===== src/rtl/logical_shifter_right_seq.sv =====
// -----------------------------------------------------------------------------
// logical_shifter_right_seq
// Sequential logical right shifter. An operand is captured on a START edge in
// IDLE and shifted right one bit per clock, MSB zero-filled, until the
// requested amount is consumed. The final value lands in the result register.
// DONE pulses for one cycle in FIN. BUSY covers every state except IDLE.
// The result register only changes when a new result is ready. It never shows
// partial shifts.
// -----------------------------------------------------------------------------
module logical_shifter_right_seq #(
   parameter int WIDTH = 8,
   parameter int SEL_W = 3
) (
   input  logic             clk,
   input  logic             rst,
   input  logic             start,
   input  logic [WIDTH-1:0] di,
   input  logic [SEL_W-1:0] sel,
   output logic [WIDTH-1:0] so,
   output logic             busy,
   output logic             done
);

   typedef enum logic [1:0] {
      ST_IDLE  = 2'd0,
      ST_SHIFT = 2'd1,
      ST_FIN   = 2'd2
   } state_t;

   state_t           state_reg;
   logic [WIDTH-1:0] work_reg;
   logic [SEL_W-1:0] cnt_reg;
   logic [WIDTH-1:0] so_reg;
   logic             busy_reg;
   logic             done_reg;

   // One-position logical right shift of the working register.
   logic [WIDTH-1:0] shift_next;

   // The MSB always takes a zero. Each lower bit takes its upper neighbour.
   assign shift_next[WIDTH-1] = 1'b0;

   generate
      for (genvar gi = 0; gi < WIDTH - 1; gi++) begin : g_shift
         assign shift_next[gi] = work_reg[gi+1];
      end
   endgenerate

   // Control FSM and datapath registers. All outputs are registered here.
   // The SHIFT exit is taken at cnt==1, so the counter never wraps below zero.
   always_ff @(posedge clk or posedge rst) begin
      if (rst) begin
         state_reg <= ST_IDLE;
         work_reg  <= '0;
         cnt_reg   <= '0;
         so_reg    <= '0;
         busy_reg  <= 1'b0;
         done_reg  <= 1'b0;
      end else begin
         case (state_reg)
            ST_IDLE: begin
               done_reg <= 1'b0;
               if (start) begin
                  work_reg <= di;
                  cnt_reg  <= sel;
                  busy_reg <= 1'b1;
                  if (sel == '0) begin
                     // Zero shift: the operand is the result, so skip SHIFT.
                     state_reg <= ST_FIN;
                     so_reg    <= di;
                     done_reg  <= 1'b1;
                  end else begin
                     state_reg <= ST_SHIFT;
                  end
               end
            end

            ST_SHIFT: begin
               work_reg <= shift_next;
               cnt_reg  <= cnt_reg - SEL_W'(1);
               if (cnt_reg == SEL_W'(1)) begin
                  // This is the last shift. Publish it on the same edge.
                  state_reg <= ST_FIN;
                  so_reg    <= shift_next;
                  done_reg  <= 1'b1;
               end
            end

            ST_FIN: begin
               // FIN lasts one cycle and always returns to IDLE.
               // Any START seen while in FIN is dropped.
               state_reg <= ST_IDLE;
               busy_reg  <= 1'b0;
               done_reg  <= 1'b0;
            end

            default: begin
               state_reg <= ST_IDLE;
               busy_reg  <= 1'b0;
               done_reg  <= 1'b0;
            end
         endcase
      end
   end

   assign so   = so_reg;
   assign busy = busy_reg;
   assign done = done_reg;

endmodule


===== config.mk =====
export PLATFORM = ihp-sg13g2
export DESIGN_NAME = logical_shifter_right_seq
export DESIGN_NICKNAME = d
export VERILOG_FILES = /design/src/rtl/logical_shifter_right_seq.sv
export SDC_FILE = /design/constraint.sdc
export NUM_CORES = 1
export LEC_CHECK = 0
export CORE_MARGIN = 17
export CORE_UTILIZATION = 44
export DETAILED_ROUTE_END_ITERATION = 16
export DONT_BUFFER_PORTS = 1
export GPL_TIMING_DRIVEN = 0
export HOLD_SLACK_MARGIN = 0.15
export PLACE_DENSITY = 0.65
export SLEW_MARGIN = 20
export SYNTH_ARGS = -nofsm -noshare
export SYNTH_HDL_FRONTEND = slang
export SYNTH_SLANG_ARGS = --single-unit

===== constraint.sdc =====
create_clock -name clk -period 1.2 [get_ports clk]
set_clock_uncertainty 0.05 [all_clocks]
set_input_delay 0.24 -clock clk [delete_from_list [all_inputs] [get_ports clk]]
set_output_delay 0.24 -clock clk [all_outputs]
set_load 0.005 [all_outputs]

==> results of run 1 <==
==> cells in the mapped netlist <==
| master | n | share of area [%] |
|---|---|---|
| nor3_2 | 1 | 0.79 |
| dfrbpq_1 | 22 | 52 |
| nor2b_2 | 1 | 0.62 |
| a21oi_1 | 4 | 1.8 |
| buf_8 | 3 | 3.4 |
| a21o_1 | 1 | 0.62 |
| or2_1 | 2 | 0.88 |
| nor3_1 | 1 | 0.44 |
| buf_4 | 1 | 0.71 |
| nand2b_2 | 1 | 0.71 |
| nand3b_1 | 1 | 0.62 |
| nand3_1 | 3 | 1.3 |
| o21ai_1 | 14 | 6.2 |
| nand2_1 | 2 | 0.71 |
| a22oi_1 | 14 | 7.4 |
| inv_1 | 20 | 5.3 |
| a21oi_2 | 1 | 0.71 |
| buf_1 | 2 | 0.71 |
| nor2_1 | 9 | 3.2 |
| or3_1 | 1 | 0.62 |
| nor2_2 | 6 | 3.2 |
| a221oi_1 | 8 | 5.6 |
| and2_1 | 5 | 2.2 |
==> layout make-up <==
cell class	instances	area [sq um]	area share, %
Timing Repair Buffer	34	403	16.1
Sequential cell	22	1080	43.2
Buffer	5	76.2	3.05
Clock inverter	2	10.9	0.436
Multi-Input combinational cell	75	773	31.0
Clock buffer	5	45.4	1.82
Inverter	20	109	4.36
==> cell families (layout without fill, tap and decap cells) <==
group           after synthesis  in the layout
compound gates               42             42
simple gates                 33             33
buf+inv                      26             66
flops                        22             22
==> routing by layer <==
| layer | up-vias | track usage [%] |
|---|---|---|
| Metal5 | - | 0 |
| Metal4 | 0 | 0 |
| Metal3 | 22 | 8.36 |
| Metal1 | 526 | - |
| Metal2 | 465 | 16.1 |
==> through the flow <==
stage               utilization, %  power (uW)
floorplan                        -        2140
global placement              47.4        2280
detailed placement            49.4        2350
CTS                           56.7        2660
global route                  57.4        2830
finish                        57.4        2690
==> tightest hold or removal path, delay by kind of cell <==
family             cells  cell delay [ns]
and+or+nand+nor        2             0.09
AOI/OAI and AO/OA      1             0.06
==> worst min path at each step <==
stage,to,from,cells after the start
after global placement,so[1],so[1],2
after CTS,cnt_reg[1],start,3
after floorplan,so[0],so[0],2
after global routing,cnt_reg[1],start,3
after detailed placement,so[1],so[1],2
final,cnt_reg[1],start,3
==> power groups by stage <==
stage | clock network, uW | registers, uW | logic [uW]
6_report | 245 | 1620 | 825
4_1_cts | 250 | 1620 | 796
2_1_floorplan | 0 | 1570 | 564
3_3_place_gp | 0 | 1620 | 662
5_1_grt | 274 | 1650 | 908
3_5_place_dp | 0 | 1630 | 716
==> timing repair <==
action / in CTS / in global routing
setup buffers: 9 / 5
pin swaps: 2 / 3
hold buffers: 9 / 0
gates resized for setup: 9 / 3
gates cloned: 0 / 0
setup endpoints to repair: 9 / 8
endpoints found under the hold margin: 16 / 0
==> flow_metrics.py, run 1 <==
metrics = {
    "power_and_ir_drop": {
        "ir_worst_vdd_v": 0.00979,
        "p_sw_uw": 746,
        "p_seq_share_pct": 60.1,
        "p_int_uw": 1940,
        "combinationalPowerShare_pct": 30.7,
        "p_per_area_nw_per_um2": 1080,
        "leakage_uw": 0.129,
        "swShare_pct": 27.8,
        "power_frac_clock_pct": 9.1,
    },
    "floorplan": {
        "boundaryPins": 24,
        "die_y_um": 102,
        "initial_core_util_pct": 47.4,
        "dieArea_sq_um": 10500,
        "die_w_um": 102,
        "rows": 17,
        "taps": 0,
        "coreArea_sq_um": 4350,
    },
    "cts": {
        "cts_buffer_depth": 2,
        "cts-root-buf": "buf_2",
        "cts_max_level": 2,
        "cts_inserted_buffers": 5,
        "clk_latency_ns": 0.20,
        "cts.sinks": 22,
        "clk_pin_slew_ns": 0.07,
        "cts_tree": "done",
    },
    "critical_path": {
        "crit_chain": "buf_16, nand2b_2, nor3_2, buf_8, a21oi_2, buf_8, a221oi_1",
        "reg2regPathDepth": 7,
        "r2r_slack_ns": 0.09,
        "cp_num_buf_inv": 3,
        "setup.worst_path.start_class": "register",
        "worstSetupEndpoint": "so[0]",
        "timing.rr.start": "state_reg[1]",
        "worstPathRequired_ns": 1.20,
        "crit_slowest_cell": "dfrbpq_2",
        "crit_family": "buffers and inverters",
        "worst-path-stages": 7,
        "worstPathArrival_ns": 1.12,
        "worstReg2RegEnd": "so[0]",
        "cp_max_fo": 8,
        "max_stage_delay_ns": 0.22,
        "critPathKind": "reg -> reg",
        "crit_path_start": "state_reg[1]",
        "cpMostUsedCell": "buf_8",
        "cp-end-kind": "register",
    },
    "place": {
        "placedCellCount": 135,
        "io_buffers": 0,
        "pre_cts_slack_ns": -0.271,
        "gp_congestion": 0.457,
        "dp_hpwl_mm": 2.97,
        "place_area_sq_um": 2150,
    },
    "logic_synthesis": {
        "synth-xor-area-share_pct": 0,
        "synth_seq_cells": 22,
        "ys_seq_area_share_pct": 52.3,
        "synth_compound_area_share_pct": 22.3,
        "synth_comb_area_leader": "compound AO/OA/AOI/OAI gates",
        "yosys_warnings": 1,
        "yosysUniqueCellTypes": 23,
        "postSynthCellCount": 123,
        "syn_nets": 137,
        "synth_area_sq_um": 2060,
        "synth-simple-area-share_pct": 15.2,
        "post_synth.cell_area_avg_sq_um": 16.7,
        "synthMuxAreaShare_pct": 0,
    },
    "timing": {
        "slew_viol_final": 0,
        "worst_pin_slew_ns": 0.349,
        "fin_crit_ns": 1.11,
        "finalHoldViolations": 0,
        "rsz0062_at_grt": "no",
        "drv_fanout": 0,
        "setup_tns_ns": 0,
        "clock.fmax_mhz": 897,
        "min_period_over_period_pct": 92.9,
        "worst_hold_slack_ns": 0.207,
        "setup_viol": 0,
        "setup_slack_ns": 0.0851,
        "worst_slew_margin_rel_pct": 86.1,
    },
    "finish": {
        "nFillCells": 245,
        "largest_register_ffs": 8,
        "stdcell_count": 163,
        "antenna_cells": 0,
        "drive_above_1_share_pct": 14.7,
        "area_delta_synth_final_pct": 21.2,
        "nets": 177,
        "final_cell_mix": "inv_1, buf_1, dfrbpq_1",
        "design_area_sq_um": 2500,
    },
    "global_route": {
        "grt_start_max_net_pins": 9,
        "overflow": 0,
        "grt_use_total_pct": 5.85,
        "antenna_found_initial": 0,
        "grt_pass1_wl_mm": 6.68,
        "grt_pass1_vias": 1028,
    },
    "routing": {
        "top_layer": "Metal4",
        "antenna_left": 0,
        "wl_per_cell_um": 26.1,
        "drt-total-wl_mm": 4.25,
        "drt_iter0_markers": 65,
        "wl_metal4_um": 101,
        "drt-metal2-wl_mm": 2.41,
        "drc_errors": 0,
        "route.metal3.wl_mm": 1.74,
        "dr.pass1.iters": 4,
        "via_per_inst": 6.21,
        "dr_total_vias": 1013,
    },
    "flow_run": {
        "maxCapViolCount": 0,
    },
    "status": {
        "outcome": "completed",
    },
    "hold_path": {
        "hold_path.class": "in -> reg",
    },
}
Power figures use the tool's default switching activity.
==> run 2, diff against run 1 <==
==> constraint.sdc (replaced) <==
create_clock -name clk -period 1.4 [get_ports clk]
set_clock_uncertainty 0.05 [all_clocks]
set_input_delay 0.28 -clock clk [delete_from_list [all_inputs] [get_ports clk]]
set_output_delay 0.28 -clock clk [all_outputs]
set_load 0.005 [all_outputs]
==> flow_metrics.py, run 2 (synthesized netlist as in run 1, its figures left out) <==
metrics = {
    "critical_path": {
        "timing.rr.start": "state_reg[1]",
        "cp_max_fo": 8,
        "crit_chain": "buf_8, buf_2, nand2b_2, nor3_2, buf_8, a21oi_2, buf_2, a221oi_1",
        "cp-end-kind": "register",
        "crit_slowest_cell": "dfrbpq_1",
        "cp_num_buf_inv": 4,
        "setup.worst_path.start_class": "register",
        "reg2regPathDepth": 8,
        "r2r_slack_ns": 0.12,
        "max_stage_delay_ns": 0.20,
        "worstReg2RegEnd": "so[6]",
        "worst-path-stages": 8,
        "crit_family": "buffers and inverters",
        "worstPathArrival_ns": 1.29,
        "worstSetupEndpoint": "so[6]",
        "worstPathRequired_ns": 1.41,
        "crit_path_start": "state_reg[1]",
        "critPathKind": "reg -> reg",
    },
    "finish": {
        "largest_register_ffs": 8,
        "antenna_cells": 0,
        "design_area_sq_um": 2340,
        "stdcell_count": 150,
        "final_cell_mix": "inv_1, dfrbpq_1, o21ai_1, a22oi_1, buf_1",
        "area_delta_synth_final_pct": 13.8,
        "nets": 164,
        "fin_util_pct": 53.9,
        "drive_above_1_share_pct": 14.7,
    },
    "cts": {
        "cts_tree": "done",
        "cts_inserted_buffers": 5,
        "cts.sinks": 22,
        "cts_max_level": 2,
        "cts-root-buf": "buf_2",
        "clk_latency_ns": 0.20,
        "cts_buffer_depth": 2,
        "clk_pin_slew_ns": 0.07,
    },
    "floorplan": {
        "initial_core_util_pct": 47.4,
        "rows": 17,
        "dieArea_sq_um": 10500,
        "boundaryPins": 24,
        "die_y_um": 102,
        "coreArea_sq_um": 4350,
        "die_w_um": 102,
        "taps": 0,
    },
    "routing": {
        "wl_per_cell_um": 26.5,
        "drc_errors": 0,
        "drt_iter0_markers": 70,
        "antenna_left": 0,
        "route.metal3.wl_mm": 1.65,
        "dr_total_vias": 968,
        "via_per_inst": 6.45,
        "drt-metal2-wl_mm": 2.21,
        "dr.pass1.iters": 4,
        "drt-total-wl_mm": 3.98,
        "wl_metal4_um": 122,
    },
    "timing": {
        "fin_crit_ns": 1.28,
        "worst_pin_slew_ns": 0.340,
        "min_period_over_period_pct": 91.8,
        "clock.fmax_mhz": 778,
        "finalHoldViolations": 0,
        "setup_slack_ns": 0.115,
        "rsz0062_at_grt": "no",
        "worst_slew_margin_rel_pct": 86.4,
        "drv_fanout": 0,
        "slew_viol_final": 0,
        "setup_viol": 0,
    },
    "place": {
        "dp_hpwl_mm": 2.97,
        "gp_congestion": 0.457,
        "place_area_sq_um": 2150,
        "io_buffers": 0,
        "placedCellCount": 135,
        "pre_cts_slack_ns": -0.0711,
    },
    "global_route": {
        "overflow": 0,
        "grt_pass1_vias": 974,
        "grt_pass1_wl_mm": 6.36,
        "grt_use_total_pct": 5.60,
        "antenna_found_initial": 0,
        "grt_start_max_net_pins": 9,
    },
    "hold_path": {
        "min_from": "di[5]",
        "hold_path.class": "in -> reg",
    },
    "power_and_ir_drop": {
        "p_per_area_nw_per_um2": 948,
        "total_power_uw": 2220,
        "leakage_uw": 0.136,
        "ir_worst_vdd_v": 0.00833,
    },
    "flow_run": {
        "maxCapViolCount": 0,
    },
    "status": {
        "outcome": "completed",
    },
}
run 2: cell count changes in the layout (fill, tap and decap cells not counted), sizes merged:
cell	before	now
buf	35	24
dlygate4sd3	9	7
run 2: cell type report:
| type | count | area [sq um] |
|---|---|---|
| sequential | 22 | 1080 |
| inverter | 20 | 109 |
| multi-input combinational | 75 | 773 |
| clock inverter | 2 | 10.9 |
| buffer | 6 | 99.8 |
| clock buffer | 5 | 45.4 |
| timing repair buffer | 20 | 229 |
| fill | 254 | 2000 |
run 2: repair_timing:
action,CTS,global route
hold buffers,7,0
endpoints found under the hold margin,7,0
resized for setup,3,2
setup buffers,0,1
pin swaps,0,1
endpoints found under the setup margin,7,7
run 2: worst min path at each step:
stage / endpoint / slack [ns] / cells past startpoint
3_3_place_gp: so[1] / 0.26 / 2
4_1_cts: work_reg[5] / 0.16 / 2
2_1_floorplan: so[0] / 0.23 / 2
3_5_place_dp: so[1] / 0.26 / 2
5_1_grt: work_reg[4] / 0.16 / 2
6_report: work_reg[5] / 0.18 / 2
run 2: through the flow:
| stage | hold slack, ns | setup TNS [ns] |
|---|---|---|
| 2_1_floorplan | 0.234 | 0 |
| 3_3_place_gp | 0.255 | 0 |
| 3_5_place_dp | 0.258 | -0.363 |
| 4_1_cts | 0.164 | 0 |
| 5_1_grt | 0.158 | 0 |
| 6_report | 0.176 | 0 |
run 2: metal layers:
layer / track usage (%) / up-vias / part of all wire [%]
Metal1: - / 502 / -
Metal2: 15.0 / 444 / 56
Metal3: 8.29 / 22 / 41
Metal4: 0 / 0 / 3.1
Metal5: 0 / - / 0
run 2: worst register-to-register path, stage by stage (launching register included):
cell and delay [ns]:
dfrbpq_1 0.20, buf_8 0.08, buf_2 0.11, nand2b_2 0.13, nor3_2 0.13, buf_8 0.12
a21oi_2 0.04, buf_2 0.15, a221oi_1 0.15
run 2: power breakdown:
group / switching (uW) / internal (uW)
Sequential: 146 / 1230
Combinational: 331 / 308
Clock: 131 / 75.7
Total: 608 / 1610
==> run 3, diff against run 2 <==
--- a/config.mk
+++ b/config.mk
@@ -12,6 +12,7 @@
 export GPL_TIMING_DRIVEN = 0
 export HOLD_SLACK_MARGIN = 0.15
 export PLACE_DENSITY = 0.65
+export SKIP_CTS_REPAIR_TIMING = 1
 export SLEW_MARGIN = 20
 export SYNTH_ARGS = -nofsm -noshare
 export SYNTH_HDL_FRONTEND = slang
==> constraint.sdc (replaced) <==
create_clock -name clk -period 1.2 [get_ports clk]
set_clock_uncertainty 0.05 [all_clocks]
set_input_delay 0.24 -clock clk [delete_from_list [all_inputs] [get_ports clk]]
set_output_delay 0.24 -clock clk [all_outputs]
set_load 0.005 [all_outputs]
==> flow_metrics.py, run 3 (synthesized netlist as in run 1, its figures left out) <==
metrics = {
    "status": {
        "outcome": "completed",
    },
    "timing": {
        "finalHoldViolations": 0,
        "fin_crit_ns": 1.15,
        "worst_pin_slew_ns": 0.363,
        "worst_hold_slack_ns": 0.203,
        "setup_tns_ns": 0,
        "drv_fanout": 0,
        "worst_slew_margin_rel_pct": 85.5,
        "clock.fmax_mhz": 870,
        "slew_viol_final": 0,
        "setup_viol": 0,
        "min_period_over_period_pct": 95.8,
    },
    "cts": {
        "cts_max_level": 2,
        "cts_buffer_depth": 2,
        "cts.sinks": 22,
        "cts_tree": "done",
        "cts_inserted_buffers": 5,
        "clk_latency_ns": 0.20,
        "clk_pin_slew_ns": 0.07,
        "cts-root-buf": "buf_2",
    },
    "flow_run": {
        "maxCapViolCount": 0,
    },
    "floorplan": {
        "dieArea_sq_um": 10500,
        "initial_core_util_pct": 47.4,
        "die_w_um": 102,
        "boundaryPins": 24,
        "coreArea_sq_um": 4350,
        "taps": 0,
        "die_y_um": 102,
        "rows": 17,
    },
    "routing": {
        "wl_metal4_um": 140,
        "top_layer": "Metal4",
        "dr_total_vias": 1029,
        "route.metal3.wl_mm": 1.78,
        "dr.pass1.iters": 4,
        "wl_per_cell_um": 25.8,
        "via_per_inst": 6.31,
        "antenna_left": 0,
        "drt-metal2-wl_mm": 2.28,
        "drt-total-wl_mm": 4.21,
        "drt_iter0_markers": 59,
        "drc_errors": 0,
    },
    "power_and_ir_drop": {
        "ir_worst_vdd_v": 0.00976,
        "leakage_uw": 0.128,
        "p_per_area_nw_per_um2": 1090,
        "total_power_uw": 2710,
    },
    "global_route": {
        "grt_pass1_vias": 942,
        "grt_start_max_net_pins": 9,
        "antenna_found_initial": 0,
        "overflow": 0,
        "grt_use_total_pct": 5.55,
        "grt_pass1_wl_mm": 6.26,
    },
    "critical_path": {
        "cp_num_buf_inv": 3,
        "crit_family": "buffers and inverters",
        "crit_chain": "buf_16, nand2b_2, nor3_2, buf_8, a21oi_2, buf_8, a221oi_1",
        "cp-end-kind": "register",
        "setup.worst_path.start_class": "register",
        "cpMostUsedCell": "buf_8",
        "worstPathArrival_ns": 1.15,
        "critPathKind": "reg -> reg",
        "worstPathRequired_ns": 1.20,
        "cp_max_fo": 8,
        "max_stage_delay_ns": 0.23,
        "crit_slowest_cell": "dfrbpq_2",
    },
    "finish": {
        "layout_commonest_cell": "buf_1",
        "largest_register_ffs": 8,
        "final_cell_mix": "buf_1, inv_1, dfrbpq_1",
        "nets": 177,
        "area_delta_synth_final_pct": 21.1,
        "nFillCells": 251,
        "seq_area_sq_um": 1080,
        "multi_input_area_sq_um": 773,
        "design_area_sq_um": 2490,
        "drive_above_1_share_pct": 13.5,
        "antenna_cells": 0,
    },
    "hold_path": {
        "hold_path.class": "in -> reg",
    },
    "place": {
        "dp_hpwl_mm": 2.97,
        "place_area_sq_um": 2150,
        "gp_congestion": 0.457,
        "io_buffers": 0,
    },
}
run 3: cell count changes in the layout (fill, tap and decap cells not counted), sizes merged:
cell         previous run  this run
dlygate4sd3             7         9
buf                    24        35
run 3: cell type report:
class	instances	area share, %
sequential	22	43.3
multi-input combinational	75	31.0
timing repair buffer	34	16.0
inverter	20	4.37
buffer	5	3.06
clock buffer	5	1.82
clock inverter	2	0.437
run 3: power breakdown:
group          switching, uW  internal [uW]
Sequential               178           1440
Clock                    156           88.4
Combinational            417            431
run 3: final timing paths:
path / from / end / slack [ns] / cells past startpoint
max: state_reg[1] / so[0] / 0.05 / 7
min: start / cnt_reg[1] / 0.20 / 3
max reg2reg: state_reg[1] / so[0] / 0.05 / 7
min reg2reg: so[1] / so[1] / 0.27 / 2
max in group asynchronous: rst / state_reg[1] / 0.48 / 3
min in group asynchronous: rst / work_reg[7] / 0.31 / 2
run 3: tightest hold or removal path, delay by kind of cell:
kind | cells | cell delay (ns)
AO/OA/AOI/OAI | 1 | 0.06
AND/OR/NAND/NOR | 2 | 0.09
run 3: through the flow:
stage	instances	setup WS [ns]	util, %
after floorplan	123	0.156	-
after global placement	123	-0.117	47.4
after detailed placement	135	-0.271	49.4
after CTS	142	-0.312	50.6
after global routing	163	-0.0156	57.3
final	163	0.0509	57.3
run 3: layer usage:
layer	global-route usage, %	vias up
Metal5	0	-
Metal4	0	0
Metal3	8.02	21
Metal2	15.2	481
Metal1	-	527
